`src/rtl/alarm_core.sv`:
```
// alarm_core: seconds prescaler, 24-hour timekeeper with a load port, and an
// alarm state machine that handles ring, snooze, stop and ring timeout.
module alarm_core #(
  parameter int TICKS_PER_SEC = 100,
  parameter int SNOOZE_SEC    = 300,
  parameter int RING_SEC      = 600
) (
  input  logic       clk,
  input  logic       reset,
  input  logic       load_time,
  input  logic [7:0] set_hour,
  input  logic [7:0] set_min,
  input  logic       alarm_en,
  input  logic [7:0] alarm_hour,
  input  logic [7:0] alarm_min,
  input  logic       snooze,
  input  logic       stop,
  output logic [7:0] hour,
  output logic [7:0] min,
  output logic [5:0] sec,
  output logic       sec_tick,
  output logic       load_err,
  output logic [1:0] alarm_state,
  output logic       buzzer
);

  localparam int PW = (TICKS_PER_SEC > 2) ? $clog2(TICKS_PER_SEC) : 1;
  localparam int SW = $clog2(SNOOZE_SEC + 1);
  localparam int RW = $clog2(RING_SEC + 1);

  localparam logic [PW-1:0] PRESC_LAST  = PW'(TICKS_PER_SEC - 1);
  localparam logic [SW-1:0] SNOOZE_LOAD = SW'(SNOOZE_SEC);
  localparam logic [RW-1:0] RING_LAST   = RW'(RING_SEC - 1);

  typedef enum logic [1:0] {
    ST_IDLE   = 2'd0,
    ST_RING   = 2'd1,
    ST_SNOOZE = 2'd2
  } state_t;

  // Timekeeper state
  logic [PW-1:0] presc_q, presc_d;
  logic [7:0]    hour_q, hour_d;
  logic [7:0]    min_q, min_d;
  logic [5:0]    sec_q, sec_d;
  logic          sec_tick_q, sec_tick_d;
  logic          load_err_q, load_err_d;

  // Alarm state
  state_t        state_q, state_d;
  logic [RW-1:0] ring_q, ring_d;
  logic [SW-1:0] snz_q, snz_d;
  logic          match_d_q;

  logic load_ok;
  logic tick_now;
  logic match;

  assign load_ok  = (set_hour <= 8'd23) && (set_min <= 8'd59);
  assign tick_now = (presc_q == PRESC_LAST);

  // Match is taken from the registered time so the alarm fires one cycle
  // after the display shows the alarm time.
  assign match = alarm_en && (hour_q == alarm_hour) && (min_q == alarm_min)
                 && (sec_q == 6'd0);

  // Timekeeper next state: a valid load wins over the seconds advance.
  always_comb begin
    presc_d    = presc_q;
    hour_d     = hour_q;
    min_d      = min_q;
    sec_d      = sec_q;
    sec_tick_d = tick_now;
    load_err_d = 1'b0;
    if (load_time && load_ok) begin
      hour_d     = set_hour;
      min_d      = set_min;
      sec_d      = 6'd0;
      presc_d    = '0;
      sec_tick_d = 1'b0;
    end else begin
      load_err_d = load_time;
      presc_d    = tick_now ? '0 : presc_q + 1'b1;
      if (tick_now) begin
        if (sec_q == 6'd59) begin
          sec_d = 6'd0;
          if (min_q == 8'd59) begin
            min_d  = 8'd0;
            hour_d = (hour_q == 8'd23) ? 8'd0 : hour_q + 8'd1;
          end else begin
            min_d = min_q + 8'd1;
          end
        end else begin
          sec_d = sec_q + 6'd1;
        end
      end
    end
  end

  // Timekeeper registers
  always_ff @(posedge clk or posedge reset) begin
    if (reset) begin
      presc_q    <= '0;
      hour_q     <= 8'd0;
      min_q      <= 8'd0;
      sec_q      <= 6'd0;
      sec_tick_q <= 1'b0;
      load_err_q <= 1'b0;
    end else begin
      presc_q    <= presc_d;
      hour_q     <= hour_d;
      min_q      <= min_d;
      sec_q      <= sec_d;
      sec_tick_q <= sec_tick_d;
      load_err_q <= load_err_d;
    end
  end

  // Alarm state register, counters and match history
  always_ff @(posedge clk or posedge reset) begin
    if (reset) begin
      state_q   <= ST_IDLE;
      ring_q    <= '0;
      snz_q     <= '0;
      match_d_q <= 1'b0;
    end else begin
      state_q   <= state_d;
      ring_q    <= ring_d;
      snz_q     <= snz_d;
      match_d_q <= match;
    end
  end

  // Alarm next state: disable beats stop, stop beats snooze, all beat ticks.
  always_comb begin
    state_d = state_q;
    ring_d  = ring_q;
    snz_d   = snz_q;
    case (state_q)
      ST_IDLE: begin
        if (match && !match_d_q) begin
          state_d = ST_RING;
          ring_d  = '0;
        end
      end
      ST_RING: begin
        if (!alarm_en || stop) begin
          state_d = ST_IDLE;
          ring_d  = '0;
        end else if (snooze) begin
          state_d = ST_SNOOZE;
          snz_d   = SNOOZE_LOAD;
        end else if (sec_tick_q) begin
          if (ring_q == RING_LAST) begin
            state_d = ST_IDLE;
            ring_d  = '0;
          end else begin
            ring_d = ring_q + 1'b1;
          end
        end
      end
      ST_SNOOZE: begin
        if (!alarm_en || stop) begin
          state_d = ST_IDLE;
          snz_d   = '0;
        end else if (sec_tick_q) begin
          if (snz_q <= SW'(1)) begin
            state_d = ST_RING;
            ring_d  = '0;
            snz_d   = '0;
          end else begin
            snz_d = snz_q - 1'b1;
          end
        end
      end
      default: begin
        state_d = ST_IDLE;
        ring_d  = '0;
        snz_d   = '0;
      end
    endcase
  end

  // Outputs decoded from registered state
  always_comb begin
    hour        = hour_q;
    min         = min_q;
    sec         = sec_q;
    sec_tick    = sec_tick_q;
    load_err    = load_err_q;
    alarm_state = state_q;
    buzzer      = (state_q == ST_RING);
  end

endmodule

```
`config.mk`:
```
export PLATFORM = ihp-sg13g2
export DESIGN_NAME = alarm_core
export DESIGN_NICKNAME = d
export VERILOG_FILES = /design/src/rtl/alarm_core.sv
export SDC_FILE = /design/constraint.sdc
export NUM_CORES = 1
export LEC_CHECK = 0
export BUFFER_PORTS_ARGS = -buffer_cell sg13g2_buf_4
export CAP_MARGIN = 20
export CORE_MARGIN = 20
export CORE_UTILIZATION = 50
export CTS_CLUSTER_DIAMETER = 80
export CTS_CLUSTER_SIZE = 6
export DETAILED_ROUTE_END_ITERATION = 10
export PLACE_DENSITY = 0.71
export SYNTH_ARGS = -nofsm -noshare
export SYNTH_HDL_FRONTEND = slang
export SYNTH_SLANG_ARGS = --single-unit
```
`constraint.sdc`:
```
create_clock -name clk -period 2.85 [get_ports clk]
set_clock_uncertainty 0.05 [all_clocks]
set_input_delay 0.57 -clock clk [delete_from_list [all_inputs] [get_ports clk]]
set_output_delay 0.57 -clock clk [all_outputs]
set_load 0.1 [all_outputs]
```
Yosys cells after proc, flatten, opt, wreduce, memory -nomap -nowiden

Cells that the tools add are included.

$add $sub $neg: 6
Mux-type cells: 40
Order comparisons: 3
Bitwise operators: 1
Reduce and logical (&&, ||, !) cells: 19
Eq/ne operators: 21

Operators with widths:

| cell                                                                              | count |
|---|---|
| 10-bit 2-to-1 mux                                                                 | 8 |
| 8-bit 2-to-1 mux                                                                  | 9 |
| 9-bit 2-to-1 mux                                                                  | 5 |
| 10-bit one-hot mux with 3 select lines                                            | 1 |
| 9-bit one-hot mux with 3 select lines                                             | 1 |
| 6-bit 2-to-1 mux                                                                  | 3 |
| 8-bit by 1-bit adder with 8-bit output (second input constant)                    | 2 |
| 8-bit == test                                                                     | 2 |
| 2-bit 2-to-1 mux                                                                  | 8 |
| 7-bit 2-to-1 mux                                                                  | 2 |
| 2-bit inequality test (second input constant)                                     | 6 |
| 10-bit by 1-bit adder with 10-bit output (second input constant)                  | 1 |
| 10-bit == test (second input constant)                                            | 1 |
| 9-bit by 1-bit less-or-equal comparator with 1-bit output (second input constant) | 1 |
| 9-bit by 1-bit subtractor with 9-bit output (second input constant)               | 1 |
| 8-bit by 5-bit == test with 1-bit output (second input constant)                  | 1 |
| 8-bit by 6-bit == test with 1-bit output (second input constant)                  | 1 |
| 8-bit by 5-bit less-or-equal comparator with 1-bit output (second input constant) | 1 |
| 8-bit by 6-bit less-or-equal comparator with 1-bit output (second input constant) | 1 |
| 4-bit by 2-bit inequality test with 1-bit output (second input constant)          | 2 |
| 7-bit by 1-bit adder with 7-bit output (second input constant)                    | 1 |
| 7-bit == test (second input constant)                                             | 1 |
| 6-bit by 1-bit adder with 6-bit output (second input constant)                    | 1 |
| 6-bit == test (second input constant)                                             | 1 |
| other kinds (19)                                                                  | 29 |

Input bits: 38
Output and inout port bits: 27
Register bits after elaboration: 53
Logic and storage cells: 100

Logic depth before layout (Yosys ltp)

Gate-level depths: netlist of the first run.

Depth after elaboration: 7
Mapped depth: 8
Gate-level depth less buffers: 5

Worst setup path after synthesis of the first run

OpenSTA, ideal clock, no wires.

Path kind: reg2reg
Start point: register state_q[0], in the netlist alarm_state[0]
End point: register ring_q[5]
Stages on the path, launching flop included: 8
Data required time: 2666 ps
Setup slack: 955 ps
Arrival: 1711 ps
Period minus slack after synthesis: 1895 ps
Buffers on the path: 2
Library setup time: 134 ps
Path through: dfrbpq_1 > buf_2 > nor2b_2 > nand3_1 > a22oi_1 > buf_4 > or4_1 > nand4_1

Cells in the longest elaborated chain, start to end: 3
Elaborated cells between the ends (all ways): 11
Those cells by class: eq/ne (8); mux (1); reduce/logical (2)

Ends and longest elaborated chain:

| item                                                                                                                                         | line | RTL |
|---|---|---|
| start: declaration                                                                                                                           | 50   | `state_t state_q, state_d;` |
| start signal: assignment                                                                                                                     | 127  | `state_q <= state_d;` |
| 2-bit by 1-bit == test with 1-bit output (*)                                                                                                 | --   |  |
| net buzzer                                                                                                                                   | 24   | `output logic buzzer` |
| 3-bit by 1-bit inequality test with 1-bit output (no source line) / 3-bit by 2-bit inequality test with 1-bit output (equally long branches) | --   |  |
| 6-bit AND reduction (no source line)                                                                                                         | --   |  |
| end signal: assignment                                                                                                                       | 128  | `ring_q <= ring_d;` |
| end: declaration                                                                                                                             | 51   | `logic [RW-1:0] ring_q, ring_d;` |

The timed path passes the listed nets; every way through them passes the cells marked *.
A chain may end at the register's enable or synchronous reset.

Worst setup path in the final report of the first run

Start point: input alarm_en
End point: register ring_q[5]

Cells in the longest elaborated chain, start to end: 6
Elaborated cells between the ends (all ways): 13
Those cells by class: eq/ne (4); mux (2); reduce/logical (7)

Ends and longest elaborated chain:

| item                                   | line | RTL |
|---|---|---|
| start: declaration                     | 13   | `input logic alarm_en,` |
| 1-bit logical AND (2 in series)        | 64   | `assign match = alarm_en && (hour_q == alarm_hour) && (min_q == alarm_min)` |
| 1-bit logical AND                      | 65   | `&& (sec_q == 6'd0);` |
| 1-bit logical AND                      | 141  | `if (match && !match_d_q) begin` |
| 2-bit inequality test (no source line) | --   |  |
| 6-bit AND reduction (no source line)   | --   |  |

Several ways; a longest one is shown, not always the timed one.

==> metrics.cfg, run 1 <==
[logic_synthesis]
synth.top_cell.area_share_pct = 42.1
syn_avg_cell_area_um2 = 14.9
syn_area_um2 = 6160
ys_ff_latch = 53
yosysSeqAreaShare_pct = 42.1
ys_types = 33
syn_nets = 452
synth_warnings = 1
synth_area_leader_cell = dfrbpq_1
ys_top_cells_by_area = dfrbpq_1 42%, xor2_1 5.9%, o21ai_1 5.3%
synthCells = 414
ys.flop_type = dfrbpq_1

[global_routing]
grt_pass1_wl_mm = 20.1
grt_pass1_vias = 3247
globalRouteOverflowTotal = 0
antenna_found_initial = 0
grt_max_degree = 9
track_usage_pct = 7.81

[min_path]
hold_path.class = reg -> reg
min_from = presc_q[0]$_DFF_PP0_

[die]
die_y_um = 151
start_util_pct = 52.7
row_count = 28
die_area_um2 = 22800
core_area_um2 = 11700
io_pins = 65
nWellTaps = 0
die_w_um = 151

[power]
power_frac_clock_pct = 13.1
sw_frac_of_total_pct = 31.9
p_switching_uw = 686
p_leak_uw = 0.321
share_comb_of_total_power_pct = 29.0
internal-power_uw = 1470
seqPwrFrac_pct = 57.9
power_density_nw_per_um2 = 299
vdd_drop_max_mv = 2.90

[clocking]
ctsHoldBuffers = 0
htreeDepth = 3
clk_pin_slew_worst_paths_ps = 50
clk_latency_ps = 230
cts_setup_buffers = 0
clock-root-buffer = buf_4
cts_resized = 0
clock_sinks = 53
cts_tree = built
clockBufferDepth = 2
cts_buffers = 9

[sta]
slew_headroom_pct = 85.0
hold_viol = 0
rsz0062_at_grt = false
min_period_ps = 1670
finalSetupViolCount = 0
whs_ps = 240
setup_ws_ps = 1180
fmax_mhz = 600
maxSlewViolCount = 0
fin_tns_setup_ps = 0
worstMarginPinSlew_ps = 376
finalCritPeriodShare_pct = 58.5
drv_fanout = 0

[place]
post-dp-hpwl_mm = 10.2
place.port_buffers = 64
gp_congestion = 0.574
placed_cell_area_um2 = 7040
place_ws_ps = 957

[layout]
area_growth_pct = 16.5
drive_gt1_share_pct = 16.4
multiInputGateArea_um2 = 3230
diodes = 0
ff_latch_area_um2 = 2600
design_area_um2 = 7180
final_core_util_pct = 61.5
fillers = 626
nNetsFinal = 524

[critical_path]
arrival_ps = 1730
critPathMaxFanout = 8
critical_path_required_ps = 2910
path_class = in -> reg
rrSetupSlack_ps = 1300
end_kind = flop
crit_start = alarm_en
r2r-start = min[0]$_DFFE_PP0P_
critPathLaunchType = input port

[routing]
via_per_inst = 6.64
detail_route.wl_per_cell_um = 26.4
drt-initial-drc-count = 236
vias = 3234
drtAntennaViolNets = 0
drc = 0
drt-total-wl_mm = 12.8
dr.pass1.iters = 4

[run_status]
outcome = complete, no violations

[flow_run]
maxCapViolCount = 0

==> logic make-up (layout without fill, tap and decap cells) <==
family,Yosys count,count (layout),share of synthesized area (%)
XOR/XNOR,33,33,7.77
buffers and inverters,46,119,5.45
multiplexers,3,3,0.883
AND/OR/NAND/NOR,209,209,32.2
flip-flops,53,53,42.1
AO/OA/AOI/OAI,70,70,11.5
==> placed cells by master, fill, tap and decap left out, drive strengths merged <==
cell type / Yosys / final
nor2: 33 / 33
or3: 4 / 4
a22oi: 4 / 4
and2: 12 / 12
o21ai: 36 / 36
or4: 4 / 4
nand3b: 4 / 4
a21oi: 16 / 16
nor2b: 9 / 9
nor3: 22 / 22
nand2: 40 / 40
buf: 28 / 98
and3: 6 / 6
or2: 3 / 3
inv: 18 / 21
nand2b: 8 / 8
nand3: 19 / 19
xor2: 25 / 25
nand4: 18 / 18
a21o: 4 / 4
and4: 5 / 5
dfrbpq: 53 / 53
nor4: 22 / 22
xnor2: 8 / 8
a221oi: 10 / 10
mux2: 3 / 3
==> area by class of cell <==
class / instances / area share [%]
Inverter: 18 / 1.36
Clock inverter: 3 / 0.227
Timing Repair Buffer: 89 / 15.5
Sequential cell: 53 / 36.1
Multi-Input combinational cell: 315 / 45.0
Clock buffer: 9 / 1.82
==> power groups by stage <==
stage	Clock (µW)	Sequential (µW)	Combinational (µW)
after floorplan	0	1490	201
after global placement	0	1250	618
after detailed placement	0	1260	628
after CTS	290	1240	628
after global routing	316	1260	657
final	281	1250	624
==> stage by stage <==
step / total power [µW] / std cells
after floorplan: 1700 / 414
after global placement: 1870 / 475
after detailed placement: 1880 / 475
after CTS: 2160 / 487
after global routing: 2230 / 487
final: 2150 / 487
==> routing by layer <==
| metal | up-vias | wire, µm | global-route usage [%] |
|---|---|---|---|
| Metal5 | - | 0 | 0 |
| Metal4 | 0 | 436 | 0 |
| Metal3 | 77 | 5530 | 12.0 |
| Metal2 | 1504 | 6870 | 20.2 |
| Metal1 | 1653 | - | - |
==> sequential cells by signal, summed over array words and instances, names as in the netlist <==
| signal | cells |
|---|---|
| min | 8 |
| hour | 8 |
| sec_tick | 1 |
| ring_q | 10 |
| match_d_q | 1 |
| presc_q | 7 |
| alarm_state | 2 |
| sec | 6 |
| snz_q | 9 |
| load_err | 1 |
==> final timing paths <==
path                                          to  depth (start not counted)
max                        ring_q[5]$_DFFE_PP0P_                          7
min                         presc_q[0]$_DFF_PP0_                          1
max reg2reg                  hour[7]$_DFFE_PP0P_                          5
min reg2reg                 presc_q[0]$_DFF_PP0_                          1
max in group asynchronous  ring_q[4]$_DFFE_PP0P_                          5
min in group asynchronous   snz_q[0]$_DFFE_PP0P_                          2
==> synth_stat cells, types with 10 or more instances <==
cell,number
a221oi_1,10
buf_1,20
nor3_1,21
inv_1,18
xor2_1,25
and2_1,12
nand3_1,19
a21oi_1,16
nand2_1,40
nand4_1,18
dfrbpq_1,53
nor2_1,31
o21ai_1,36
nor4_1,19
==> critical path, cell delays in order <==
cell and delay [ps]:
buf_4 70, nor2b_1 270, nand3_1 200, a22oi_1 200, buf_1 190, or4_1 120
nand4_1 90
(Power assumes the default switching activity.)
==> inputs of run 2 (changes only) <==
Clock period 2.85 ns to 1.75 ns, I/O delays scaled along.
==> run 2 against run 1 <==
Effect of this change: core utilization rose by 0.89 points; design area rose by 1.4%; total power rose by 65%; critical path depth did not move; sequential cell count did not move; first-iteration DRC count fell by 25%; critical path type unchanged; die area did not move; cell count rose by 2.3%; highest routed layer is now Metal5; critical endpoint is now ring_q[6]$_DFFE_PP0P_; largest cell class unchanged; routed wire length fell by 0.19%; combinational power rose by 63%; non-clock buffer count rose by 7; global-route usage barely moved.
==> metrics.cfg, run 2 (synthesis gave the netlist of run 1 again) <==
[global_routing]
antenna_found_initial = 0
globalRouteOverflowTotal = 0
grt_pass1_vias = 3179
grt_max_degree = 9
track_usage_pct = 7.85
grt_pass1_wl_mm = 20.1

[routing]
dr.pass1.iters = 4
vias = 3231
wl_metal3_mm = 5.25
drt-initial-drc-count = 176
drc = 0
metal4_wirelength_um = 433
top_layer = Metal5
via_per_inst = 6.49
detail_route.wl_per_cell_um = 25.7
drt-total-wl_mm = 12.8
drtAntennaViolNets = 0
routedLengthmetal2_mm = 7.12

[die]
die_area_um2 = 22800
io_pins = 65
core_area_um2 = 11700
die_w_um = 151
start_util_pct = 52.7
nWellTaps = 0
die_y_um = 151
row_count = 28

[place]
place_ws_ps = 52.6
gp_congestion = 0.578
post-dp-hpwl_mm = 10.2
place.port_buffers = 64

[critical_path]
reg2reg_depth = 6
critPathLaunchType = input port
path_delay_family = compound AO/OA/AOI/OAI gates
cp_slowest_stage_delay_ps = 330
crit_path_top_delay_cell = a22oi_1
arrival_ps = 1530
path_cells = buf_4, nor2b_1, nand3_1, a22oi_1, buf_1, a221oi_1, o21ai_1
cp.depth = 7
path_class = in -> reg
end_kind = flop
critical_path_required_ps = 1810
critPathMaxFanout = 8
critPathBufInv = 2

[clocking]
htreeDepth = 3
clock-root-buffer = buf_4
cts_tree = built
clk_pin_slew_worst_paths_ps = 60
clock_sinks = 53
ctsHoldBuffers = 0
cts_buffers = 9
clk_latency_ps = 240
cts_resized = 0
clockBufferDepth = 2
cts_setup_buffers = 0

[sta]
fmax_mhz = 678
setup_ws_ps = 276
min_period_ps = 1470
hold_viol = 0
drv_fanout = 0
worstMarginPinSlew_ps = 359
finalSetupViolCount = 0
fin_tns_setup_ps = 0
slew_headroom_pct = 85.7
maxSlewViolCount = 0
rsz0062_at_grt = false
finalCritPeriodShare_pct = 84.2
whs_ps = 203

[power]
share_comb_of_total_power_pct = 28.7
vdd_drop_max_mv = 6.50
internal-power_uw = 2410
seqPwrFrac_pct = 57.1
p_switching_uw = 1130
power_frac_clock_pct = 14.2
p_leak_uw = 0.317
sw_frac_of_total_pct = 31.9
power_density_nw_per_um2 = 486

[layout]
layout_commonest_cell = buf_4
drive_gt1_share_pct = 17.1
regMostFlops = ring_q
final_core_util_pct = 62.4
layout_common_cells = 73 x buf_4, 52 x dfrbpq_1, 40 x nand2_1
fillers = 609
largest_register_ffs = 10
area_growth_pct = 18.2
nNetsFinal = 531
diodes = 0
top_regs = ring_q (10), snz_q (9)

[min_path]
hold_path.class = in -> reg
hold-path-cell-count = 2

[run_status]
outcome = complete, no violations

[flow_run]
maxCapViolCount = 0

-- run 2: path summary, 6_finish.rpt --
path	slack [ps]	start	end
worst max-delay path	280	alarm_en	ring_q[6]$_DFFE_PP0P_
worst min-delay path	200	load_time	load_err$_DFF_PP0_
worst max register to register	290	snz_q[1]$_DFFE_PP0P_	ring_q[6]$_DFFE_PP0P_
worst min register to register	240	presc_q[0]$_DFF_PP0_	presc_q[0]$_DFF_PP0_
max in group asynchronous	840	reset	min[6]$_DFFE_PP0P_
min in group asynchronous	380	reset	snz_q[7]$_DFFE_PP0P_
-- run 2: per-layer routing --
layer | up-vias | global-route usage (%)
Metal5 | - | 0
Metal4 | 2 | 0.103
Metal3 | 87 | 11.5
Metal2 | 1464 | 20.9
Metal1 | 1678 | -
-- run 2: cell type report --
class / instances / area, µm² / share of cell area, %
Clock buffer: 13 / 160 / 2.19
Clock inverter: 3 / 16.3 / 0.224
Inverter: 18 / 98.0 / 1.34
Multi-Input combinational cell: 315 / 3230 / 44.3
Sequential cell: 53 / 2600 / 35.7
Timing Repair Buffer: 96 / 1180 / 16.2
-- run 2: metrics by stage --
stage	instance area [µm²]	total power, µW	cells
2_1_floorplan	6170	2760	414
3_3_place_gp	7110	3050	482
3_5_place_dp	7110	3070	482
4_1_cts	7290	3560	498
5_1_grt	7290	3680	498
6_report	7290	3540	498
-- run 2: power by group through the flow --
stage	combinational (µW)	clock, µW	sequential (µW)
2_1_floorplan	328	0	2430
3_3_place_gp	1010	0	2040
3_5_place_dp	1020	0	2050
4_1_cts	1020	516	2020
5_1_grt	1070	563	2040
6_report	1020	504	2020
==> inputs of run 3 (changes only) <==
Clock period 1.75 ns to 1.4 ns, I/O delays scaled along.
==> run 3 against run 2 <==
Effect of this change: non-clock buffer count is 37 higher; routed wire length is 2.8% higher; critical path type is now reg -> reg; first-iteration DRC count is 61% higher; sequential cell count stayed put; critical endpoint is now min[7]$_DFFE_PP0P_; clock-buffer cell count is 1 lower; cell count is 7.2% higher; largest power group unchanged; sequential share of layout area is 1.3 points lower.
==> metrics.cfg, run 3 (synthesis gave the netlist of run 1 again) <==
[place]
gp_congestion = 0.574
dpl.cell_count = 515
post-dp-hpwl_mm = 10.7
place.port_buffers = 64

[power]
internal-power_uw = 3070
sw_frac_of_total_pct = 31.8
power_frac_clock_pct = 13.4
power.total_uw = 4500
power_density_nw_per_um2 = 590
p_switching_uw = 1430
share_comb_of_total_power_pct = 30.8
seqPwrFrac_pct = 55.8
vdd_drop_max_mv = 7.07
p_leak_uw = 0.296

[sta]
maxSlewViolCount = 0
drv_fanout = 0
slew_headroom_pct = 87.7
min_period_ps = 1320
finalSetupViolCount = 0
finalCritPeriodShare_pct = 94.5
fmax_mhz = 756
rsz0062_at_grt = false
hold_viol = 0
worstMarginPinSlew_ps = 310

[die]
core_area_um2 = 11700
die_y_um = 151
start_util_pct = 52.7
die_w_um = 151
io_pins = 65
row_count = 28
die_area_um2 = 22800
nWellTaps = 0

[min_path]
hold_path.class = in -> reg
hold-path-cell-count = 2

[routing]
detail_route.wl_per_cell_um = 24.7
dr.pass1.iters = 4
via_per_inst = 6.30
drt-initial-drc-count = 284
vias = 3363
drt-total-wl_mm = 13.2
drtAntennaViolNets = 0
drc = 0

[layout]
top_regs = ring_q (10), snz_q (9)
multiInputGateArea_um2 = 3250
nNetsFinal = 568
layout_commonest_cell = buf_4
fillers = 622
area_growth_pct = 23.8
layout_common_cells = 73 x buf_4, 63 x buf_1, 39 x nand2_1, 39 x dfrbpq_1, 36 x o21ai_1
largest_register_ffs = 10
drive_gt1_share_pct = 20.0
regMostFlops = ring_q
ff_latch_area_um2 = 2620
diodes = 0
final_cells = 534

[clocking]
htreeDepth = 3
clock-root-buffer = buf_4
clock_sinks = 53
ctsHoldBuffers = 0
clk_latency_ps = 240
cts_buffers = 9
cts_tree = built
clk_pin_slew_worst_paths_ps = 50
clockBufferDepth = 2

[global_routing]
track_usage_pct = 8.14
busiest_layer = Metal2
grtUsagemetal3_pct = 11.7
grt_pass1_wl_mm = 21.0
antenna_found_initial = 0
grt_pass1_vias = 3339
grt_max_degree = 9
metal4_usage_pct = 0.123
use_metal2_pct = 22.0
globalRouteOverflowTotal = 0

[critical_path]
critPathMaxFanout = 3
reg2reg_depth = 6
arrival_ps = 1390
critical_path_required_ps = 1470
rrSetupSlack_ps = 80
path_class = reg -> reg
end_kind = flop
critPathLaunchType = flop

[run_status]
outcome = complete, no violations

[flow_run]
maxCapViolCount = 0

## run 3: cell count changes in the layout (fill, tap and decap cells not counted)
cell	previous run	this run
buf_2	3	6
and4_2	0	1
inv_1	21	20
nor4_1	19	18
buf_1	32	63
nand2_1	40	39
nor4_2	3	4
buf_8	1	3
and4_1	5	4
inv_2	0	1
dfrbpq_2	1	14
dfrbpq_1	52	39
nand2_2	0	1
## run 3: stage by stage
| stage | hold WS (ps) | setup TNS [ps] | util, % | instance area [µm²] | worst slack [ps] |
|---|---|---|---|---|---|
| floorplan | 203 | -2260 | - | 6210 | -242 |
| global placement | 216 | 0 | 63.3 | 7400 | 9.17 |
| detailed placement | 224 | -2.28 | 63.3 | 7400 | -1.53 |
| CTS | 134 | 0 | 64.8 | 7570 | 28.5 |
| global route | 114 | 0 | 65.3 | 7630 | 2.37 |
| finish | 143 | 0 | 65.3 | 7630 | 76.7 |
## run 3: layout make-up
cell class / count / area share (%)
Clock buffer: 12 / 2.00
Clock inverter: 3 / 0.214
Inverter: 18 / 1.31
Multi-Input combinational cell: 315 / 42.6
Sequential cell: 53 / 34.4
Timing Repair Buffer: 133 / 19.5
## run 3: critical path, cell delays in order, from the launching register on
cell and delay [ps]:
dfrbpq_1 210, and2_1 130, nand4_1 150, buf_2 130
nor4_1 290, a21o_1 190, a21oi_1 50
## run 3: worst paths after layout
check | startpoint | to
setup reg to reg | presc_q[0]$_DFF_PP0_ | min[7]$_DFFE_PP0P_
hold / removal | load_time | load_err$_DFF_PP0_
min in group asynchronous | reset | ring_q[7]$_DFFE_PP0P_
max in group asynchronous | reset | min[2]$_DFFE_PP0P_
setup / recovery | presc_q[0]$_DFF_PP0_ | min[7]$_DFFE_PP0P_
hold reg to reg | presc_q[0]$_DFF_PP0_ | presc_q[0]$_DFF_PP0_
## run 3: what timing repair did
action	CTS	global route
setup buffers	0	4
gates resized for setup	0	2
setup endpoints to repair	0	16
## run 3: power by group through the flow
stage / Sequential (µW) / Combinational, µW / Clock, µW
after global placement: 2530 / 1350 / 0
after detailed placement: 2530 / 1380 / 0
final: 2510 / 1380 / 605
after global routing: 2530 / 1460 / 678
after CTS: 2510 / 1380 / 624
after floorplan: 3070 / 406 / 0
## run 3: metal layers
layer   wire [µm]  vias up
Metal5          0        -
Metal4        489        0
Metal3       5360       88
Metal2       7330     1522
Metal1          -     1753
